## src/rtl/seq_divider_8by4.sv

```systemverilog
// Sequential restoring divider: DW-bit dividend / VW-bit divisor, one quotient bit per clock, MSB first.
// Start/done handshake; results and the divide-by-zero flag are held until the next completion.
module seq_divider_8by4 #(
    parameter int unsigned DW = 8,
    parameter int unsigned VW = 4
) (
    input  logic          clk,
    input  logic          rst,
    input  logic          start,
    input  logic [DW-1:0] dividend,
    input  logic [VW-1:0] divisor,
    output logic          busy,
    output logic          done,
    output logic [DW-1:0] quotient,
    output logic [VW-1:0] remainder,
    output logic          div_by_zero
);

    localparam int unsigned CW = $clog2(DW + 1);

    typedef enum logic [1:0] {
        S_IDLE = 2'd0,
        S_BUSY = 2'd1,
        S_DONE = 2'd2
    } state_t;

    state_t        r_state;
    state_t        w_state_nxt;
    logic [DW-1:0] r_q;
    logic [DW-1:0] w_q_nxt;
    logic [VW-1:0] r_d;
    logic [VW-1:0] w_d_nxt;
    logic [VW:0]   r_r;
    logic [VW:0]   w_r_nxt;
    logic [CW-1:0] r_cnt;
    logic [CW-1:0] w_cnt_nxt;
    logic [DW-1:0] r_quo;
    logic [DW-1:0] w_quo_nxt;
    logic [VW-1:0] r_rem;
    logic [VW-1:0] w_rem_nxt;
    logic          r_dbz;
    logic          w_dbz_nxt;
    logic          r_busy;
    logic          r_done;

    logic [VW:0]   w_t;
    logic          w_ge;
    logic [VW:0]   w_r_iter;
    logic [DW-1:0] w_q_iter;

    // One restoring step: shift next dividend bit into R, subtract D when it fits.
    assign w_t      = (VW + 1)'({r_r, r_q[DW-1]});
    assign w_ge     = (w_t >= {1'b0, r_d});
    assign w_r_iter = w_ge ? (w_t - {1'b0, r_d}) : w_t;
    assign w_q_iter = {r_q[DW-2:0], w_ge};

    always_comb begin
        w_state_nxt = r_state;
        w_q_nxt     = r_q;
        w_d_nxt     = r_d;
        w_r_nxt     = r_r;
        w_cnt_nxt   = r_cnt;
        w_quo_nxt   = r_quo;
        w_rem_nxt   = r_rem;
        w_dbz_nxt   = r_dbz;
        case (r_state)
            S_IDLE: begin
                if (start) begin
                    w_q_nxt   = dividend;
                    w_d_nxt   = divisor;
                    w_r_nxt   = '0;
                    w_cnt_nxt = '0;
                    if (divisor == '0) begin
                        // Divide-by-zero skips the iterations and reports saturated quotient.
                        w_state_nxt = S_DONE;
                        w_quo_nxt   = {DW{1'b1}};
                        w_rem_nxt   = dividend[VW-1:0];
                        w_dbz_nxt   = 1'b1;
                    end else begin
                        w_state_nxt = S_BUSY;
                    end
                end
            end
            S_BUSY: begin
                w_q_nxt   = w_q_iter;
                w_r_nxt   = w_r_iter;
                w_cnt_nxt = r_cnt + CW'(1);
                if (r_cnt == CW'(DW - 1)) begin
                    w_state_nxt = S_DONE;
                    w_quo_nxt   = w_q_iter;
                    w_rem_nxt   = w_r_iter[VW-1:0];
                    w_dbz_nxt   = 1'b0;
                end
            end
            S_DONE: begin
                w_state_nxt = S_IDLE;
            end
            default: begin
                w_state_nxt = S_IDLE;
            end
        endcase
    end

    // busy/done are registered copies of the next-state decode.
    always_ff @(posedge clk or posedge rst) begin
        if (rst) begin
            r_state <= S_IDLE;
            r_q     <= '0;
            r_d     <= '0;
            r_r     <= '0;
            r_cnt   <= '0;
            r_quo   <= '0;
            r_rem   <= '0;
            r_dbz   <= 1'b0;
            r_busy  <= 1'b0;
            r_done  <= 1'b0;
        end else begin
            r_state <= w_state_nxt;
            r_q     <= w_q_nxt;
            r_d     <= w_d_nxt;
            r_r     <= w_r_nxt;
            r_cnt   <= w_cnt_nxt;
            r_quo   <= w_quo_nxt;
            r_rem   <= w_rem_nxt;
            r_dbz   <= w_dbz_nxt;
            r_busy  <= (w_state_nxt != S_IDLE);
            r_done  <= (w_state_nxt == S_DONE);
        end
    end

    assign busy        = r_busy;
    assign done        = r_done;
    assign quotient    = r_quo;
    assign remainder   = r_rem;
    assign div_by_zero = r_dbz;

endmodule
```

## config.mk

```make
export PLATFORM = ihp-sg13g2
export DESIGN_NAME = seq_divider_8by4
export DESIGN_NICKNAME = d
export VERILOG_FILES = /design/src/rtl/seq_divider_8by4.sv
export SDC_FILE = /design/constraint.sdc
export NUM_CORES = 1
export LEC_CHECK = 0
export ABC_AREA = 1
export BUFFER_PORTS_ARGS = -buffer_cell sg13g2_buf_2
export CORE_MARGIN = 17
export CORE_UTILIZATION = 40
export DETAILED_ROUTE_END_ITERATION = 16
export GPL_ROUTABILITY_DRIVEN = 0
export MAX_ROUTING_LAYER = Metal4
export PLACE_DENSITY = 0.59
export SLEW_MARGIN = 20
export SYNTH_ARGS = -nofsm -noshare
export SYNTH_HDL_FRONTEND = slang
export SYNTH_SLANG_ARGS = --single-unit
export TNS_END_PERCENT = 50
```

## constraint.sdc

```tcl
create_clock -name clk -period 1.42 [get_ports clk]
set_clock_uncertainty 0.2 [all_clocks]
set_input_delay 0.213 -clock clk [delete_from_list [all_inputs] [get_ports clk]]
set_output_delay 0.213 -clock clk [all_outputs]
set_load 0.05 [all_outputs]
```

==> flow_metrics.py <==
metrics = {
    "synthesis": {
        "synth_ff_type": "dfrbpq_1",
        "synth_cells": 185,
        "synth.yosys.warnings": 1,
        "netlist.area_leader.share_pct": 57.4,
        "synth_commonest_cells": "36 x dfrbpq_1, 24 x nand2_1, 23 x a21oi_1",
        "syn_area_um2": 3070,
        "ys_seq_area_share_pct": 57.4,
        "ys_ff_latch": 36,
        "synth_most_common_cell": "dfrbpq_1",
        "synth_area_leaders": "dfrbpq_1 57%, a21oi_1 6.8%, nand2_1 5.7%",
        "synth_nets": 200,
        "synth_top_cell_by_area": "dfrbpq_1",
        "ys_types": 26,
        "syn_area_per_cell_um2": 16.6,
    },
    "worst_setup_path": {
        "r2r_setup_slack_ns": 0.06,
        "r2r_cells": 12,
        "crit_required_ns": 1.32,
        "startpoint": "r_r[0]",
        "timing.rr.start": "r_r[0]",
        "r2r-end": "remainder[3]",
        "start_kind": "flop",
        "crit_path_end_kind": "flop",
        "cp_max_fo": 4,
        "critical_path_class": "flop to flop",
        "worstSetupEndpoint": "remainder[3]",
        "arrival_ns": 1.26,
    },
    "timing": {
        "finalCriticalPeriod_ns": 1.36,
        "setup_tns_ns": 0,
        "fin_crit_sh_pct": 95.5,
        "setup_viol": 0,
        "hold_violations": 0,
        "setup_ws_ns": 0.0645,
        "tightestPinTransition_ns": 0.248,
        "drv_fanout": 0,
        "max_freq_mhz": 738,
        "finalMaxSlewViolations": 0,
        "relSlewSlack_pct": 90.1,
    },
    "pwr": {
        "ir_worst_vdd_v": 0.0104,
        "power_leakage_nw": 230,
        "power.density_nw_per_um2": 1140,
    },
    "cts": {
        "cts_buffers": 9,
        "clock_path_buffers": 2,
        "clock_sinks": 36,
        "clk_pin_slew_ns": 0.04,
        "htreeDepth": 3,
        "clock_latency_ns": 0.23,
        "root_buffer": "buf_4",
        "tritoncts": "built",
    },
    "final_layout": {
        "num_antenna_cells": 0,
        "final-seq-area_um2": 1770,
        "nNetsFinal": 277,
        "syn_to_final_growth_pct": 25.6,
        "fillCellCount": 436,
        "drive_gt1_share_pct": 25.0,
        "multi_input_area_um2": 1150,
    },
    "placement": {
        "dp_hpwl_um": 4280,
        "place_ws_ns": 0.0437,
        "io_buffers": 29,
    },
    "floorplan": {
        "io_pins": 30,
        "num_rows": 22,
        "dieWidth_um": 122,
        "start_util_pct": 42.3,
        "core-area_um2": 7260,
        "fp.dieH_um": 122,
        "dieArea_um2": 14800,
        "taps": 0,
    },
    "detailed_routing": {
        "drtIter0Drc": 54,
        "detail-route-antenna-nets": 0,
        "wirelength_um": 5990,
        "vias": 1475,
        "drc": 0,
        "wl_per_cell_um": 22.7,
        "first_pass_iters": 4,
        "viasPerCell": 5.59,
    },
    "global_routing": {
        "grt_pass1_vias": 1479,
        "grt-ovfl-total": 0,
        "grt_max_degree": 9,
        "grt_pass1_wl_um": 8910,
        "grt_usage_pct": 7.94,
        "antenna_found_initial": 0,
    },
    "flow_run": {
        "max_cap_viol_count": 0,
    },
    "worst_hold_path": {
        "min_path_cells": 3,
        "hp-class": "primary input to flop",
    },
    "status": {
        "status": "complete, no violations",
    },
}
## logic make-up (layout without fill, tap and decap cells)
kind of cell / count (synthesis) / after routing / share of synthesized area [%]
simple gates: 66 / 66 / 17.9
flops: 36 / 36 / 57.4
compound gates: 49 / 49 / 15.5
buf+inv: 28 / 107 / 6.14
mux: 2 / 2 / 1.18
xor+xnor: 4 / 4 / 1.89
## registers in the layout, indices dropped and copies added (netlist names)
| name | flops |
|---|---|
| done | 1 |
| r_d | 4 |
| remainder | 4 |
| div_by_zero | 1 |
| r_q | 8 |
| r_r | 4 |
| r_state | 1 |
| busy | 1 |
| r_cnt | 4 |
| quotient | 8 |
## how the worst min path moves through the flow
stage           startpoint     endpoint  slack [ns]
2_1_floorplan       r_q[6]       r_q[6]        0.07
3_3_place_gp      r_cnt[0]     r_cnt[0]        0.09
3_5_place_dp   div_by_zero  div_by_zero        0.09
4_1_cts        dividend[7]       r_q[7]       0.004
5_1_grt        dividend[0]       r_q[0]        0.02
6_report       dividend[7]       r_q[7]        0.02
## through the flow
step                power [mW]  area [µm²]  hold WS, ns  cells  utilization (%)
floorplan                 3.30        3070       0.0746    185                -
global placement          3.71        3430       0.0863    228             47.2
detailed placement        3.74        3430       0.0898    228             47.2
CTS                       4.25        3710      0.00396    249             51.0
global route              4.66        3860       0.0157    264             53.1
finish                    4.40        3860       0.0157    264             53.1
## power by group
group,switching (mW),internal (mW)
sequential,0.191,2.04
clock,0.243,0.240
combinational,1.06,0.627
total,1.49,2.91
## cell usage in the layout (no fill, tap or decap), drive strengths merged, types with 5 or more instances in the layout
cell and instances:
buf 73, dfrbpq 36, nand2 27, inv 26
a21oi 24, nor2 20, o21ai 16, nand3 8
dlygate4sd3 8, a21o 5
## layout make-up
cell class	count	share of cell area [%]
multi-input combinational	121	29.9
inverter	22	3.43
sequential	36	45.8
clock inverter	4	0.564
timing repair buffer	72	16.9
clock buffer	9	3.39
## routing by layer
layer	global-route usage, %	wire length [µm]	up-vias
Metal5	-	0	-
Metal4	0	140	0
Metal1	-	-	796
Metal2	14.1	3280	653
Metal3	9.32	2570	26
## what timing repair did
item / CTS / global route
hold buffers: 8 / 0
endpoints found under the setup margin: 0 / 14
endpoints found under the hold margin: 8 / 0
setup buffers: 0 / 15
resized for setup: 0 / 14
## critical path: stages (launching register included)
cell      delay (ns)
dfrbpq_2        0.21
inv_2           0.04
nor2_2          0.05
inv_1           0.03
o21ai_1         0.05
nand2_1         0.10
nand2_2         0.05
nand2_2         0.07
nand2_2         0.07
nand4_1         0.15
nand2_1         0.09
nor2b_1         0.04
nor2_1          0.06
Power figures use the tool's default switching activity.
